The PDK used here is IHP SG13G2 with a modified .lib file: the timing, capacitance and power values were changed, while the .lef, .gds and wire RC files are unchanged. All results below are for the modified .lib, and differ from what the original PDK gives.

$ cat config.mk
export PLATFORM = ihp-sg13g2
export DESIGN_NAME = wash_cycle_controller
export DESIGN_NICKNAME = d
export VERILOG_FILES = /design/src/rtl/wash_cycle_controller.sv
export SDC_FILE = /design/constraint.sdc
export NUM_CORES = 1
export LEC_CHECK = 0
export ABC_AREA = 1
export BUFFER_PORTS_ARGS = -buffer_cell sg13g2_buf_2
export CAP_MARGIN = 10
export CELL_PAD_IN_SITES_DETAIL_PLACEMENT = 2
export CELL_PAD_IN_SITES_GLOBAL_PLACEMENT = 2
export CORE_MARGIN = 18
export CORE_UTILIZATION = 29
export CTS_BUF_LIST = sg13g2_buf_8
export DETAILED_ROUTE_END_ITERATION = 16
export LIB_FILES = /design/modified/sg13g2_stdcell_typ_1p20V_25C.lib
export PLACE_DENSITY = 0.87
export SYNTH_ARGS = -nofsm -noshare
export SYNTH_HDL_FRONTEND = slang
export SYNTH_SLANG_ARGS = --single-unit
$ cat constraint.sdc
create_clock -name clk -period 1.9 [get_ports clk]
set_input_delay 0.38 -clock clk [delete_from_list [all_inputs] [get_ports clk]]
set_output_delay 0.38 -clock clk [all_outputs]
set_load 0.005 [all_outputs]
$ cat src/rtl/wash_cycle_controller.sv
// -----------------------------------------------------------------------------
// wash_cycle_controller
//
// Moore FSM that sequences one washing-machine program:
//   FILL -> WASH -> DRAIN -> (RFILL -> RINSE -> RDRAIN) x NUM_RINSE -> SPIN -> DONE
// It drives the shared phase timer (timer_R restart strobe, timer_load size) and
// consumes the timer's terminal flags. Door-open pause, abort and invalid-load
// fault handling live here.
//
// Ports:
//   clk          rising-edge system clock
//   reset        asynchronous, active-high reset
//   start        level; sampled only in IDLE, PAUSE and DONE
//   abort        level; returns to IDLE from any state
//   door_closed  1 = door closed
//   load_sel     load size 00 small, 01 medium, 10 large, 11 invalid
//   Td/Tf/Tr/Ts/Tw  timer terminal flags for drain/fill/rinse/spin/wash
//   timer_R      registered synchronous clear to the timer
//   timer_load   load size latched at program start
//   water_valve, agitate, drain_pump, spin_motor, door_lock, done, fault
//                Moore decode of the state register
//   state        current state code (debug)
// -----------------------------------------------------------------------------
module wash_cycle_controller #(
    parameter int unsigned NUM_RINSE = 1
) (
    input  logic       clk,
    input  logic       reset,
    input  logic       start,
    input  logic       abort,
    input  logic       door_closed,
    input  logic [1:0] load_sel,
    input  logic       Td,
    input  logic       Tf,
    input  logic       Tr,
    input  logic       Ts,
    input  logic       Tw,
    output logic       timer_R,
    output logic [1:0] timer_load,
    output logic       water_valve,
    output logic       agitate,
    output logic       drain_pump,
    output logic       spin_motor,
    output logic       door_lock,
    output logic       done,
    output logic       fault,
    output logic [3:0] state
);

    typedef enum logic [3:0] {
        S_IDLE   = 4'd0,
        S_FILL   = 4'd1,
        S_WASH   = 4'd2,
        S_DRAIN  = 4'd3,
        S_RFILL  = 4'd4,
        S_RINSE  = 4'd5,
        S_RDRAIN = 4'd6,
        S_SPIN   = 4'd7,
        S_DONE   = 4'd8,
        S_PAUSE  = 4'd9,
        S_FAULT  = 4'd10
    } state_e;

    localparam logic [1:0] RINSE_TARGET = NUM_RINSE[1:0];

    state_e     state_q, state_d;
    state_e     saved_q, saved_d;
    logic       timer_r_q, timer_r_d;
    logic [1:0] timer_load_q, timer_load_d;
    logic [1:0] rinse_cnt_q, rinse_cnt_d;
    logic [1:0] rinse_next_s;
    logic       phase_flag_s;
    state_e     next_phase_s;

    // Active phases are the ones that run the timer and lock the door.
    function automatic logic is_active(input state_e s);
        logic r;
        case (s)
            S_FILL, S_WASH, S_DRAIN, S_RFILL, S_RINSE, S_RDRAIN, S_SPIN: r = 1'b1;
            default: r = 1'b0;
        endcase
        return r;
    endfunction

    assign rinse_next_s = rinse_cnt_q + 2'd1;

    // Terminal flag belonging to the current phase and the phase that follows it.
    always_comb begin
        phase_flag_s = 1'b0;
        next_phase_s = S_IDLE;
        case (state_q)
            S_FILL: begin
                phase_flag_s = Tf;
                next_phase_s = S_WASH;
            end
            S_WASH: begin
                phase_flag_s = Tw;
                next_phase_s = S_DRAIN;
            end
            S_DRAIN: begin
                phase_flag_s = Td;
                next_phase_s = S_RFILL;
            end
            S_RFILL: begin
                phase_flag_s = Tf;
                next_phase_s = S_RINSE;
            end
            S_RINSE: begin
                phase_flag_s = Tr;
                next_phase_s = S_RDRAIN;
            end
            S_RDRAIN: begin
                phase_flag_s = Td;
                // Compare the already-incremented count so the last pass goes to SPIN.
                next_phase_s = (rinse_next_s == RINSE_TARGET) ? S_SPIN : S_RFILL;
            end
            S_SPIN: begin
                phase_flag_s = Ts;
                next_phase_s = S_DONE;
            end
            default: begin
                phase_flag_s = 1'b0;
                next_phase_s = S_IDLE;
            end
        endcase
    end

    // Next-state, saved-phase, rinse-count, load latch and timer restart logic.
    always_comb begin
        state_d      = state_q;
        saved_d      = saved_q;
        rinse_cnt_d  = rinse_cnt_q;
        timer_load_d = timer_load_q;
        if (abort) begin
            state_d = S_IDLE;
        end else begin
            case (state_q)
                S_IDLE, S_DONE: begin
                    if (start && (load_sel == 2'b11)) begin
                        state_d = S_FAULT;
                    end else if (start && door_closed) begin
                        state_d      = S_FILL;
                        timer_load_d = load_sel;
                        rinse_cnt_d  = 2'd0;
                    end else begin
                        state_d = state_q;
                    end
                end
                S_FILL, S_WASH, S_DRAIN, S_RFILL, S_RINSE, S_RDRAIN, S_SPIN: begin
                    // Door-open outranks a terminal flag; the current phase is saved.
                    if (!door_closed) begin
                        state_d = S_PAUSE;
                        saved_d = state_q;
                    end else if (phase_flag_s && !timer_r_q) begin
                        // Flags seen while timer_R=1 are stale counts and are masked.
                        state_d = next_phase_s;
                        if (state_q == S_RDRAIN) begin
                            rinse_cnt_d = rinse_next_s;
                        end else begin
                            rinse_cnt_d = rinse_cnt_q;
                        end
                    end else begin
                        state_d = state_q;
                    end
                end
                S_PAUSE: begin
                    if (start && door_closed) begin
                        state_d = saved_q;
                    end else begin
                        state_d = state_q;
                    end
                end
                S_FAULT: begin
                    state_d = S_FAULT;
                end
                default: begin
                    state_d = S_IDLE;
                end
            endcase
        end
        // Timer is held clear outside active phases and pulsed on every phase entry,
        // including a resume from PAUSE and the RDRAIN -> RFILL loop.
        timer_r_d = (state_d != state_q) || !is_active(state_d);
    end

    // State and control registers.
    always_ff @(posedge clk or posedge reset) begin
        if (reset) begin
            state_q      <= S_IDLE;
            saved_q      <= S_FILL;
            timer_r_q    <= 1'b1;
            timer_load_q <= 2'b00;
            rinse_cnt_q  <= 2'd0;
        end else begin
            state_q      <= state_d;
            saved_q      <= saved_d;
            timer_r_q    <= timer_r_d;
            timer_load_q <= timer_load_d;
            rinse_cnt_q  <= rinse_cnt_d;
        end
    end

    // Moore decode of actuators and status from the state register.
    always_comb begin
        water_valve = 1'b0;
        agitate     = 1'b0;
        drain_pump  = 1'b0;
        spin_motor  = 1'b0;
        done        = 1'b0;
        fault       = 1'b0;
        door_lock   = is_active(state_q);
        case (state_q)
            S_FILL, S_RFILL:  water_valve = 1'b1;
            S_WASH, S_RINSE:  agitate     = 1'b1;
            S_DRAIN, S_RDRAIN: drain_pump = 1'b1;
            S_SPIN: begin
                drain_pump = 1'b1;
                spin_motor = 1'b1;
            end
            S_DONE:  done  = 1'b1;
            S_FAULT: fault = 1'b1;
            default: begin
                water_valve = 1'b0;
                agitate     = 1'b0;
            end
        endcase
    end

    assign timer_R    = timer_r_q;
    assign timer_load = timer_load_q;
    assign state      = state_q;

endmodule

$ cat ihp-sg13g2_excerpts/config.mk
# From ihp-sg13g2/config.mk (excerpt)
# A value set with ?= is a default, which the design's own settings replace.
export DONT_USE_CELLS += \
sg13g2_lgcp_1 \
sg13g2_sighold \
sg13g2_slgcp_1 \
sg13g2_dfrbp_2
export IO_PLACER_V ?= Metal2
export IO_PLACER_H ?= Metal3
export MIN_ROUTING_LAYER    ?= Metal2
export MAX_ROUTING_LAYER    ?= Metal5
$ cat ihp-sg13g2_excerpts/tech.lef
# From ihp-sg13g2/lef/sg13g2_tech.lef (excerpt)
LAYER Metal2
  TYPE ROUTING ;
  DIRECTION VERTICAL ;
  PITCH 0.48 ;
  WIDTH 0.20 ;
END Metal2
LAYER Metal3
  TYPE ROUTING ;
  DIRECTION HORIZONTAL ;
  PITCH 0.42 ;
  WIDTH 0.20 ;
END Metal3
LAYER Metal4
  TYPE ROUTING ;
  DIRECTION VERTICAL ;
  PITCH 0.48 ;
  WIDTH 0.20 ;
END Metal4
LAYER Metal5
  TYPE ROUTING ;
  DIRECTION HORIZONTAL ;
  PITCH 0.42 ;
  WIDTH 0.20 ;
END Metal5
# From ihp-sg13g2/lef/sg13g2_stdcell.lef (excerpt)
SITE CoreSite
  CLASS CORE ;
  SIZE 0.48 BY 3.78 ;
END CoreSite
$ cat ihp-sg13g2_excerpts/setRC.tcl
# From ihp-sg13g2/setRC.tcl (excerpt)
# Resistance in kohm and capacitance in pF, per um of wire. Final timing uses extracted values instead.
set_layer_rc -layer Metal2 -resistance 2.53519E-03 -capacitance 1.69121E-04
set_layer_rc -layer Metal3 -resistance 1.54329E-03 -capacitance 1.82832E-04
set_layer_rc -layer Metal4 -resistance 6.31424E-04 -capacitance 1.66454E-04
set_layer_rc -layer Metal5 -resistance 6.84051E-04 -capacitance 8.57431E-05
set_wire_rc -signal -resistance 2.07259E-03 -capacitance 1.73072E-04
set_wire_rc -clock -resistance 2.48603E-03 -capacitance 1.44812E-04
$ cat ihp-sg13g2_excerpts/modified/cells.lib
/* modified .lib (not the original values) */
/* Excerpt of the modified library that the flow read. It holds, for a selection of cell families,
   the type with the most total area after synthesis of the first run. It also covers part of the
   worst setup path after synthesis of the first run. Some of that path's arcs have their delay
   table, with only the index points near the path's slews and loads. Of an arc's conditions, only
   those that set its delay on the path are kept. The other tables are samples, cut to their first
   index points. Everything else is left out. */
/* /design/modified/sg13g2_stdcell_typ_1p20V_25C.lib (modified) */
library (sg13g2_stdcell_typ_1p20V_25C) {
  delay_model : table_lookup;
  capacitive_load_unit (1,pf);
  leakage_power_unit : "1pW";
  time_unit : "1ns";
  voltage_unit : "1V";
  nom_voltage : 1.2;
  power_lut_template (POWER_7x7ds1) {
    variable_1 : input_transition_time;
    variable_2 : total_output_net_capacitance;
  }
  lu_table_template (TIMING_DELAY_7x7ds1) {
    variable_1 : input_net_transition;
    variable_2 : total_output_net_capacitance;
  }
  power_lut_template (passive_POWER_7x1ds1) {
    variable_1 : input_transition_time;
  }
  cell (sg13g2_a21oi_1) {
    area : 9.072;
    cell_leakage_power : 139.662;
    pin (Y) {
      direction : "output";
      function : "!((A1*A2)+B1)";
      timing () {
        related_pin : "A1";
        timing_sense : negative_unate;
        timing_type : combinational;
        cell_rise (TIMING_DELAY_7x7ds1) {
          index_1 ("0.0186, 0.0966, 0.174");
          index_2 ("0.001, 0.0234, 0.039");
          values ( \
            "0.0759945, 0.289499, 0.435352", \
            "0.117689, 0.342082, 0.488623", \
            "0.140513, 0.386292, 0.534697" \
          );
        }
      }
    }
    pin (A1) {
      direction : "input";
      capacitance : 0.00247141;
    }
    pin (A2) {
      direction : "input";
      capacitance : 0.00250058;
    }
    pin (B1) {
      direction : "input";
      capacitance : 0.0023602;
    }
  }
  cell (sg13g2_and2_1) {
    area : 9.072;
    cell_leakage_power : 134.858;
    pin (X) {
      direction : "output";
      function : "(A*B)";
      timing () {
        related_pin : "A";
        timing_sense : positive_unate;
        timing_type : combinational;
        cell_rise (TIMING_DELAY_7x7ds1) {
          index_1 ("0.0186, 0.0966, 0.174");
          index_2 ("0.001, 0.0234, 0.039");
          values ( \
            "0.0841978, 0.171554, 0.227057", \
            "0.125079, 0.213671, 0.269077", \
            "0.151906, 0.241548, 0.297241" \
          );
        }
      }
    }
    pin (A) {
      direction : "input";
      capacitance : 0.00200862;
    }
    pin (B) {
      direction : "input";
      capacitance : 0.00200353;
    }
  }
  cell (sg13g2_dfrbpq_1) {
    area : 48.9888;
    cell_leakage_power : 571.778;
    pin (Q) {
      direction : "output";
      function : "IQ";
      timing () {
        related_pin : "CLK";
        timing_sense : non_unate;
        timing_type : rising_edge;
        cell_rise (TIMING_DELAY_7x7ds1) {
          index_1 ("0.0186, 0.0966");
          index_2 ("0.0234, 0.039");
          values ( \
            "0.307963, 0.368172", \
            "0.360986, 0.421356" \
          );
        }
      }
    }
    pin (CLK) {
      direction : "input";
      capacitance : 0.00204956;
      internal_power () {
        rise_power (passive_POWER_7x1ds1) {
          index_1 ("0.0186, 0.0966, 0.174");
          values ( \
            "0.0174539, 0.0168436, 0.0168853" \
          );
        }
      }
    }
    pin (D) {
      direction : "input";
      capacitance : 0.00105052;
    }
    pin (RESET_B) {
      direction : "input";
      capacitance : 0.00376413;
    }
    ff (IQ,IQN) {
      clear : "RESET_B'";
      clocked_on : "CLK";
      next_state : "D";
    }
  }
  cell (sg13g2_inv_1) {
    area : 5.4432;
    cell_leakage_power : 56.0728;
    pin (Y) {
      direction : "output";
      function : "!(A)";
    }
    pin (A) {
      direction : "input";
      capacitance : 0.00252336;
    }
  }
  cell (sg13g2_inv_4) {
    area : 10.8864;
    pin (Y) {
      direction : "output";
      function : "!(A)";
      timing () {
        related_pin : "A";
        timing_sense : negative_unate;
        timing_type : combinational;
        cell_fall (TIMING_DELAY_7x7ds1) {
          index_1 ("0.174, 0.3294, 0.6408");
          index_2 ("0.001, 0.0936");
          values ( \
            "0.0686863, 0.260798", \
            "0.0857503, 0.348223", \
            "0.108861, 0.477064" \
          );
        }
      }
    }
    pin (A) {
      direction : "input";
      capacitance : 0.00987457;
    }
  }
  cell (sg13g2_mux2_1) {
    area : 18.144;
    cell_leakage_power : 155.194;
    pin (X) {
      direction : "output";
      function : "(!S*A0)+(S*A1)";
      timing () {
        related_pin : "A0";
        timing_sense : positive_unate;
        timing_type : combinational;
        cell_rise (TIMING_DELAY_7x7ds1) {
          index_1 ("0.0186, 0.0966, 0.174");
          index_2 ("0.001, 0.0234, 0.039");
          values ( \
            "0.114311, 0.216491, 0.280719", \
            "0.165695, 0.268357, 0.332724", \
            "0.200662, 0.304616, 0.36919" \
          );
        }
      }
    }
    pin (A0) {
      direction : "input";
      capacitance : 0.00214102;
    }
    pin (A1) {
      direction : "input";
      capacitance : 0.00222115;
    }
    pin (S) {
      direction : "input";
      capacitance : 0.00388874;
    }
  }
  cell (sg13g2_nand2_1) {
    area : 7.2576;
    cell_leakage_power : 58.4968;
    pin (Y) {
      direction : "output";
      function : "!(A*B)";
      timing () {
        related_pin : "A";
        timing_sense : negative_unate;
        timing_type : combinational;
        cell_fall (TIMING_DELAY_7x7ds1) {
          index_1 ("0.0966, 0.174, 0.3294, 0.6408");
          index_2 ("0.001, 0.0234, 0.039");
          values ( \
            "0.0862779, 0.269926, 0.375189", \
            "0.10721, 0.327953, 0.44041", \
            "0.135834, 0.419163, 0.55109", \
            "0.176428, 0.553752, 0.722082" \
          );
        }
      }
    }
    pin (A) {
      direction : "input";
      capacitance : 0.00297251;
    }
    pin (B) {
      direction : "input";
      capacitance : 0.00306746;
    }
  }
  cell (sg13g2_nor2_1) {
    area : 7.2576;
    cell_leakage_power : 77.9481;
    pin (Y) {
      direction : "output";
      function : "!(A+B)";
      timing () {
        related_pin : "B";
        timing_sense : negative_unate;
        timing_type : combinational;
        cell_rise (TIMING_DELAY_7x7ds1) {
          index_1 ("0.0966, 0.174");
          index_2 ("0.001, 0.0234");
          values ( \
            "0.0962252, 0.33526", \
            "0.116612, 0.390141" \
          );
        }
      }
      internal_power () {
        related_pin : "B";
        rise_power (POWER_7x7ds1) {
          index_1 ("0.0186, 0.0966");
          index_2 ("0.001, 0.0234, 0.039");
          values ( \
            "0.00186792, 0.00221729, 0.00221939", \
            "0.00179816, 0.00200548, 0.00203518" \
          );
        }
      }
    }
    pin (A) {
      direction : "input";
      capacitance : 0.00261498;
    }
    pin (B) {
      direction : "input";
      capacitance : 0.00251039;
    }
  }
  cell (sg13g2_o21ai_1) {
    area : 9.072;
    cell_leakage_power : 98.7792;
    pin (Y) {
      direction : "output";
      function : "!((A1+A2)*B1)";
      timing () {
        related_pin : "A2";
        timing_sense : negative_unate;
        timing_type : combinational;
        cell_rise (TIMING_DELAY_7x7ds1) {
          index_1 ("0.0186, 0.0966");
          index_2 ("0.001, 0.0234, 0.039");
          values ( \
            "0.079538, 0.294255, 0.440281", \
            "0.11954, 0.342709, 0.489214" \
          );
        }
      }
      internal_power () {
        related_pin : "B1";
        rise_power (POWER_7x7ds1) {
          index_1 ("0.0186, 0.0966, 0.174");
          index_2 ("0.001, 0.0234");
          values ( \
            "0.00169162, 0.0022046", \
            "0.00153842, 0.00196884", \
            "0.00168653, 0.00182435" \
          );
        }
      }
    }
    pin (A1) {
      direction : "input";
      capacitance : 0.00289953;
    }
    pin (A2) {
      direction : "input";
      capacitance : 0.00287292;
    }
    pin (B1) {
      direction : "input";
      capacitance : 0.00276028;
    }
  }
  cell (sg13g2_or2_1) {
    area : 9.072;
    cell_leakage_power : 81.5754;
    pin (X) {
      direction : "output";
      function : "(A+B)";
      timing () {
        related_pin : "A";
        timing_sense : positive_unate;
        timing_type : combinational;
        cell_rise (TIMING_DELAY_7x7ds1) {
          index_1 ("0.0186, 0.0966");
          index_2 ("0.001, 0.0234");
          values ( \
            "0.057494, 0.124788", \
            "0.095401, 0.163229" \
          );
        }
      }
    }
    pin (A) {
      direction : "input";
      capacitance : 0.00244406;
    }
    pin (B) {
      direction : "input";
      capacitance : 0.00227415;
    }
  }
  cell (sg13g2_xnor2_1) {
    area : 14.5152;
    cell_leakage_power : 173.343;
    pin (Y) {
      direction : "output";
      function : "!(A^B)";
      timing () {
        related_pin : "B";
        timing_sense : positive_unate;
        timing_type : combinational;
        when : "A";
        cell_fall (TIMING_DELAY_7x7ds1) {
          index_1 ("0.0186, 0.0966");
          index_2 ("0.001, 0.0234");
          values ( \
            "0.0661847, 0.150135", \
            "0.0956414, 0.181811" \
          );
        }
      }
    }
    pin (A) {
      direction : "input";
      capacitance : 0.00410391;
    }
    pin (B) {
      direction : "input";
      capacitance : 0.00371447;
    }
  }
}
The following results are with the modified .lib, not the original.
The excerpt's cells in the synthesized netlist of the first run

Instances and area:

| library cell     | number | area (um^2) |
|---|---|---|
| dfrbpq_1         | 13     | 636.9 |
| nor2_1           | 19     | 137.9 |
| o21ai_1          | 15     | 136.1 |
| inv_1            | 20     | 108.9 |
| nand2_1          | 14     | 101.6 |
| a21oi_1          | 7      | 63.5 |
| xnor2_1          | 3      | 43.5 |
| mux2_1           | 2      | 36.3 |
| inv_4            | 3      | 32.7 |
| or2_1            | 3      | 27.2 |
| and2_1           | 1      | 9.1 |
| other types (11) | 32     | 321.1 |
| total            | 132    | 1654.7 |

Cell delays on the worst setup path before layout of the first run

OpenSTA, ideal clock, no wires.

Path kind: register to register
Launch clock arrival: 0.0000 ns

Arc by arc:

| library cell | timing arc | edge in and out | input slew (ns) | fanout | output load (pF) | arc delay (ns) |
|---|---|---|---|---|---|---|
| dfrbpq_1     | CLK->Q     | rise->rise      | 0.0000          | 7      | 0.0334           | 0.3340 |
| inv_4        | A->Y       | rise->fall      | 0.1991          | 4      | 0.0115           | 0.0944 |
| nand2_1      | A->Y       | fall->rise      | 0.0708          | 3      | 0.0101           | 0.1120 |
| nor2_2       | B->Y       | rise->fall      | 0.1197          | 2      | 0.0052           | 0.0850 |
| o21ai_1      | A2->Y      | fall->rise      | 0.0646          | 1      | 0.0030           | 0.1229 |
| nand2_1      | A->Y       | rise->fall      | 0.0994          | 1      | 0.0027           | 0.1012 |
| o21ai_1      | A2->Y      | fall->rise      | 0.0707          | 7      | 0.0222           | 0.3151 |
| nand2_1      | A->Y       | rise->fall      | 0.3419          | 1      | 0.0024           | 0.1560 |
| nor2_1       | B->Y       | fall->rise      | 0.1239          | 1      | 0.0030           | 0.1262 |
| o21ai_1      | A2->Y      | rise->fall      | 0.1046          | 2      | 0.0062           | 0.1208 |
| xnor2_1      | B->Y       | fall->fall      | 0.0906          | 1      | 0.0047           | 0.1077 |
| nor2b_2      | A->Y       | fall->rise      | 0.0607          | 1      | 0.0058           | 0.0942 |
| nand2_2      | A->Y       | rise->fall      | 0.0822          | 1      | 0.0047           | 0.0887 |
| nor2b_2      | A->Y       | fall->rise      | 0.0629          | 1      | 0.0010           | 0.0702 |

Data arrival time: 1.9285 ns
Data required time: 1.7246 ns
Path slack: -0.2039 ns

The following results are with the modified .lib, not the original.
==> metrics.md, run 1 <==
| Metric | Value |
|---|---|
| Worst clock skew | 0.00708 ns |
| Dpl hpwl | 4680 um |
| Routed Antenna Nets | 0 |
| Critical path's top delay family | simple AND/OR/NAND/NOR gates |
| Clock-pin transition on the worst setup and hold timing paths | 0.04 ns |
| CP endpoint | timer_R$_DFF_PP1_ |
| Die ar. | 12400 um2 |
| HP Class | flop to flop |
| Post-synth top area share | 38.5% |
| Seq/Total Area, Yosys | 38.5% |
| Largest area contributor in the netlist | dfrbpq_1 |
| Footprint of the multi-input gates | 967 um2 |
| Crit Path Max Fanout | 6 |
| First-pass GRT wire length | 9840 um |
| Initial Util | 30.8% |
| Switching share of total power | 20.2% |
| Busiest grt layer | Metal2 |
| Worst slew margin | 88.3% |
| Worst path cell trace | inv_4 -> nand2_2 -> nor2_2 -> o21ai_1 -> nand2_1 -> o21ai_1 -> buf_2 -> buf_2 -> o21ai_1 -> and2_2 -> nor2_2 -> nor2b_2 -> nand2_2 -> nor2b_2 |
| Vias in the first global route | 1403 |
| Synthesized cell area | 1650 um2 |
| Final nets | 251 |
| Psw | 257 uW |
| CTS Hold Buffers Added | 0 |
| Tap Cells | 0 |
| Post-route cell area | 2680 um2 |
| Clock Sink Count | 13 |
| Num ports | 26 |
| Core footprint | 5380 um2 |
| DIE WIDTH | 112 um |
| Highest clock rate | 0.387 GHz |
| Fin crit share | 136% |
| CP Launch Type | flop |
| Crit end category | flop |
| H-tree depth | 1 |
| Failing checks | setup timing |
| Final Hold Fails | 0 |
| Crit path DAT | 2.59 ns |
| Max-cap violation count | 0 |
| GRT Util Overall | 7.34% |
| Final setup viols | 13 |
| Crit path time final | 2.58 ns |
| Int Power | 1.01 mW |
| Fin Hold WS | 0.432 ns |
| CTS Buffer Depth | 2 |
| Worst Setup SP | state[1]$_DFF_PP0_ |
| Row count | 19 |
| Synthesized instance count | 132 |
| Setup TNS | -3.75 ns |
| Dpl ws | -0.635 ns |
| Avg Cell Area, Syn | 12.5 um2 |
| Drt drc | 0 |
| Routed len/inst | 29.2 um |
| Top_reg_cell synth | dfrbpq_1 |
| Routed WL | 6940 um |
| Synth Warn # | 1 |
| Clock group share of total power | 15.1% |
| Worst path bufs/invs | 3 |
| Commonest cells in the netlist | inv_1 (20), nor2_1 (19), o21ai_1 (15) |
| Fill cells | 385 |
| Actual slew at the worst max-slew pin | 0.293 ns |
| Logic gate share of total power | 23.7% |
| Cell Area, Placed | 2250 um2 |
| CP max stage cell | dfrbpq_2 |
| Initial antenna violation count | 0 |
| Synth area leaders | dfrbpq_1 (38%), nor2_1 (8.3%), o21ai_1 (8.2%) |
| Metal4 GRT Util | 0.350% |
| Total stage count of the critical path | 14 |
| Syn-to-layout area delta | 61.8% |
| Total number of vias | 1319 |
| Largest net degree at the start of global routing | 9 |
| CTS tree | done |
| Worst reg-to-reg setup slack | -0.68 ns |
| R2r endpoint | timer_R$_DFF_PP1_ |
| Grt total ovfl | 0 |
| Clock Tree Root | buf_8 |
| Most frequent cell after synthesis | inv_1 |
| 1st-iter DRT viols | 70 |
| Sequential cell area | 644 um2 |
| Setup CP Type | flop to flop |
| Routed Metal2 length | 4060 um |
| Slowest cell delay on critical path | 0.32 ns |
| Drt pass-1 iters | 4 |
| Worst reg-to-reg path cell count | 14 |
| Final Slew Violations | 0 |
| Routability cong. | 0.536 |
| #FFs+latches synth | 13 |
| Share of cells above drive strength 1 | 37.8% |
| Port buffer count | 25 |
| Metal3 WL post-DR | 2800 um |
| Syn nets | 144 |
| Distinct cells, synth | 22 |
| Power Density | 474 nW/um2 |
| Final Worst Setup Slack | -0.682 ns |
| Max rail drop VDD | 0.00498 V |
| CTS Buf Count | 3 |
| RSZ-0062 raised after global routing | yes |
| Status | finished, violations left |
| Leak pwr | 195 nW |
| Pins over their fanout limit | 0 |
| Clock latency on the worst-skew pair | 0.19 ns |
| Critical R2R Launch | state[1]$_DFF_PP0_ |
| Hold path startpoint | saved_q[3]$_DFFE_PP0P_ |
| Number of diodes | 0 |
| Critical path required time | 1.91 ns |
| Most frequent CP cell | o21ai_1 |
| Metal3 global-route usage | 10.0% |
| Metal4 Routed Length | 76 um |
| Vias/cell | 5.54 |
| Die Y-Extent | 112 um |
| Grt Metal2 use | 20.4% |
| Reg power frac | 61.2% |
## cell type report
| class | count | share of cell area [%] |
|---|---|---|
| Inverter | 25 | 6.30 |
| Clock inverter | 1 | 0.203 |
| Sequential cell | 13 | 24.1 |
| Clock buffer | 3 | 2.64 |
| Multi-Input combinational cell | 94 | 36.1 |
| Timing Repair Buffer | 102 | 30.7 |
## layer usage
layer   up-vias  share of wire [%]
Metal1      638                  -
Metal2      667                 59
Metal3       14                 40
Metal4        0                1.1
Metal5        -                  0
## logic make-up (layout without fill, tap and decap cells)
logic type,count (synthesis),in the layout,share of synthesized area (%)
simple gates,67,67,35.2
buf+inv,25,131,9.43
compound gates,22,22,12.1
flops,13,13,38.5
xor+xnor,3,3,2.63
mux,2,2,2.19
## worst register-to-register path, stage by stage (launching register included)
cell and delay, ns:
dfrbpq_2 0.32, inv_4 0.09, nand2_2 0.10, nor2_2 0.13
o21ai_1 0.18, nand2_1 0.22, o21ai_1 0.25, buf_2 0.22
buf_2 0.15, o21ai_1 0.08, and2_2 0.15, nor2_2 0.11
nor2b_2 0.22, nand2_2 0.11, nor2b_2 0.08
## power by group through the flow
| stage | logic (mW) | clock network, mW | registers, mW |
|---|---|---|---|
| CTS | 0.263 | 0.196 | 0.772 |
| finish | 0.301 | 0.192 | 0.777 |
| detailed placement | 0.228 | 0 | 0.779 |
| global route | 0.332 | 0.208 | 0.783 |
| global placement | 0.211 | 0 | 0.776 |
| floorplan | 0.112 | 0 | 0.773 |
## metrics by stage
| stage | utilization [%] | std cells | power (mW) |
|---|---|---|---|
| floorplan | - | 132 | 0.884 |
| global placement | 41.9 | 207 | 0.986 |
| detailed placement | 41.9 | 207 | 1.01 |
| CTS | 47.6 | 230 | 1.23 |
| global route | 49.8 | 238 | 1.32 |
| finish | 49.8 | 238 | 1.27 |
## worst min path at each step
stage / end / cells past startpoint / slack [ns]
finish: saved_q[3]$_DFFE_PP0P_ / 1 / 0.43
global route: saved_q[3]$_DFFE_PP0P_ / 1 / 0.45
CTS: saved_q[3]$_DFFE_PP0P_ / 1 / 0.43
detailed placement: saved_q[3]$_DFFE_PP0P_ / 1 / 0.41
global placement: saved_q[3]$_DFFE_PP0P_ / 1 / 0.40
floorplan: saved_q[3]$_DFFE_PP0P_ / 1 / 0.38
## flip-flops by register name (all words and copies together), names as in the netlist
register,cells
rinse_cnt_q,2
saved_q,4
state,4
timer_R,1
timer_load,2
## cell usage in the layout (no fill, tap or decap), drive strengths merged, types with 3 or more instances in the layout
master / n
nor2: 25
inv: 26
o21ai: 15
nor3: 6
nand3: 5
nor2b: 5
dfrbpq: 13
buf: 105
nand2: 17
a21oi: 7
or2: 3
xnor2: 3
## timing repair
item	in CTS	in global routing
setup endpoints to repair	12	16
pin swaps	16	17
gates resized for setup	20	22
setup buffers	21	12
(Power assumes the default switching activity.)
==> run 2, diff against run 1 <==
--- a/config.mk
+++ b/config.mk
@@ -16,6 +16,7 @@
 export DETAILED_ROUTE_END_ITERATION = 16
 export LIB_FILES = /design/modified/sg13g2_stdcell_typ_1p20V_25C.lib
 export PLACE_DENSITY = 0.87
+export SETUP_SLACK_MARGIN = 0.4
 export SYNTH_ARGS = -nofsm -noshare
 export SYNTH_HDL_FRONTEND = slang
 export SYNTH_SLANG_ARGS = --single-unit
The following results are with the modified .lib, not the original.
==> run 2 against run 1 <==
The run still ends with setup timing unresolved. Core utilization is 3.6 points higher. Critical path type unchanged. Worst setup slack worse by 0.11 ns. Critical endpoint unchanged. Largest cell class unchanged. Largest power group unchanged. Hold slack improved by 0.019 ns.
==> metrics.md, run 2 (synthesis results as in run 1) <==
| Metric | Value |
|---|---|
| Status | finished, violations left |
| Failing checks | setup timing |
| Drt pass-1 iters | 4 |
| Fin crit share | 142% |
| Final setup viols | 15 |
| Cell Area, Placed | 2270 um2 |
| Final std cells w/o fill | 248 |
| Final Slew Violations | 0 |
| Port buffer count | 25 |
| Most frequent cells in the layout | buf_1 (70), buf_2 (35), nor2_2 (18) |
| Final nets | 261 |
| First-pass GRT wire length | 10500 um |
| Total Power | 1.32 mW |
| Initial antenna violation count | 0 |
| Core footprint | 5380 um2 |
| Highest clock rate | 0.372 GHz |
| Largest net degree at the start of global routing | 9 |
| CTS Hold Buffers Added | 0 |
| Critical path required time | 1.89 ns |
| Crit path DAT | 2.68 ns |
| Worst slew margin | 85.8% |
| Die ar. | 12400 um2 |
| Worst Setup SP | state[0]$_DFF_PP0_ |
| Placed cells | 206 |
| Max-cap violation count | 0 |
| Setup TNS | -5.13 ns |
| Die Y-Extent | 112 um |
| Slowest cell delay on critical path | 0.35 ns |
| Clock Sink Count | 13 |
| Setup CP Type | flop to flop |
| Row count | 19 |
| Crit path time final | 2.69 ns |
| Tap Cells | 0 |
| Share of cells above drive strength 1 | 42.3% |
| Drt drc | 0 |
| Post-route cell area | 2870 um2 |
| CTS Buffer Depth | 2 |
| Worst path bufs/invs | 4 |
| RSZ-0062 raised after global routing | yes |
| Worst clock skew | 0.00175 ns |
| Final Util | 53.4% |
| CP Launch Type | flop |
| Routed len/inst | 33.8 um |
| Final Hold Fails | 0 |
| Clock-pin transition on the worst setup and hold timing paths | 0.04 ns |
| Final Worst Setup Slack | -0.791 ns |
| CTS tree | done |
| Worst path cell trace | or2_2 -> buf_4 -> nor2_2 -> nor2_2 -> buf_1 -> buf_8 -> nand2_1 -> inv_1 -> o21ai_1 -> o21ai_1 -> nand2_2 -> xnor2_1 -> nand2_2 -> nor2b_2 |
| CTS Buf Count | 3 |
| HP Class | flop to flop |
| CP max stage cell | dfrbpq_2 |
| Grt total ovfl | 0 |
| Leak pwr | 182 nW |
| Initial Util | 30.8% |
| Power Density | 460 nW/um2 |
| Hold path startpoint | saved_q[3]$_DFFE_PP0P_ |
| Critical R2R Launch | state[0]$_DFF_PP0_ |
| 1st-iter DRT viols | 112 |
| Number of diodes | 0 |
| Dpl hpwl | 4780 um |
| Routed Antenna Nets | 0 |
| Num ports | 26 |
| Clock Tree Root | buf_8 |
| H-tree depth | 1 |
| Total number of vias | 1457 |
| Pins over their fanout limit | 0 |
| Max rail drop VDD | 0.00488 V |
| Routability cong. | 0.537 |
| Critical path's top delay family | simple AND/OR/NAND/NOR gates |
| Crit end category | flop |
| DIE WIDTH | 112 um |
| GRT Util Overall | 8.09% |
| Commonest non-fill, non-tap cell in the layout | buf_1 |
| Clock latency on the worst-skew pair | 0.19 ns |
| Vias/cell | 5.88 |
| Crit Path Max Fanout | 7 |
| Actual slew at the worst max-slew pin | 0.356 ns |
| Vias in the first global route | 1362 |
| Syn-to-layout area delta | 73.7% |
| Routed WL | 8380 um |
==> run 2: metrics by stage <==
step | setup WS, ns | hold WS, ns
2_1_floorplan | -0.146 | 0.383
3_3_place_gp | -0.306 | 0.397
3_5_place_dp | -0.554 | 0.449
4_1_cts | -0.431 | 0.467
5_1_grt | -1.06 | 0.476
6_report | -0.791 | 0.451
==> run 2: area by class of cell <==
type	instances	area (um2)
fillers	377	2500
inverters	25	180
clock buffers	3	70.8
clock inverters	1	5.44
flip-flops and latches	13	644
repair buffers	112	982
multi-input cells	94	992
==> run 2: routing by layer <==
layer	vias to the layer above	routed length, um	GRT usage (%)
Metal4	0	616	0
Metal5	-	0	0
Metal1	663	-	-
Metal2	723	4670	24.5
Metal3	71	3090	9.84
==> run 2: where the power goes <==
part           internal, mW  total, mW  switching [mW]
combinational         0.163      0.342           0.179
sequential            0.743      0.780          0.0369
clock                 0.124      0.201          0.0771
==> run 2: worst paths after layout <==
kind                                                  end  slack (ns)  cells after the start
worst max register to register          timer_R$_DFF_PP1_       -0.79                     14
max in group asynchronous          saved_q[1]$_DFFE_PP0P_        0.70                      3
worst min register to register     saved_q[3]$_DFFE_PP0P_        0.45                      1
worst max-delay path                    timer_R$_DFF_PP1_       -0.79                     14
min in group asynchronous       timer_load[1]$_DFFE_PP0P_        0.72                      2
worst min-delay path               saved_q[3]$_DFFE_PP0P_        0.45                      1
==> run 2: repair_timing <==
action                     in CTS  in global routing
setup endpoints to repair      20                 20
gates resized for setup        40                 20
gates cloned                    0                  0
pin swaps                      23                 23
setup buffers                  23                 15
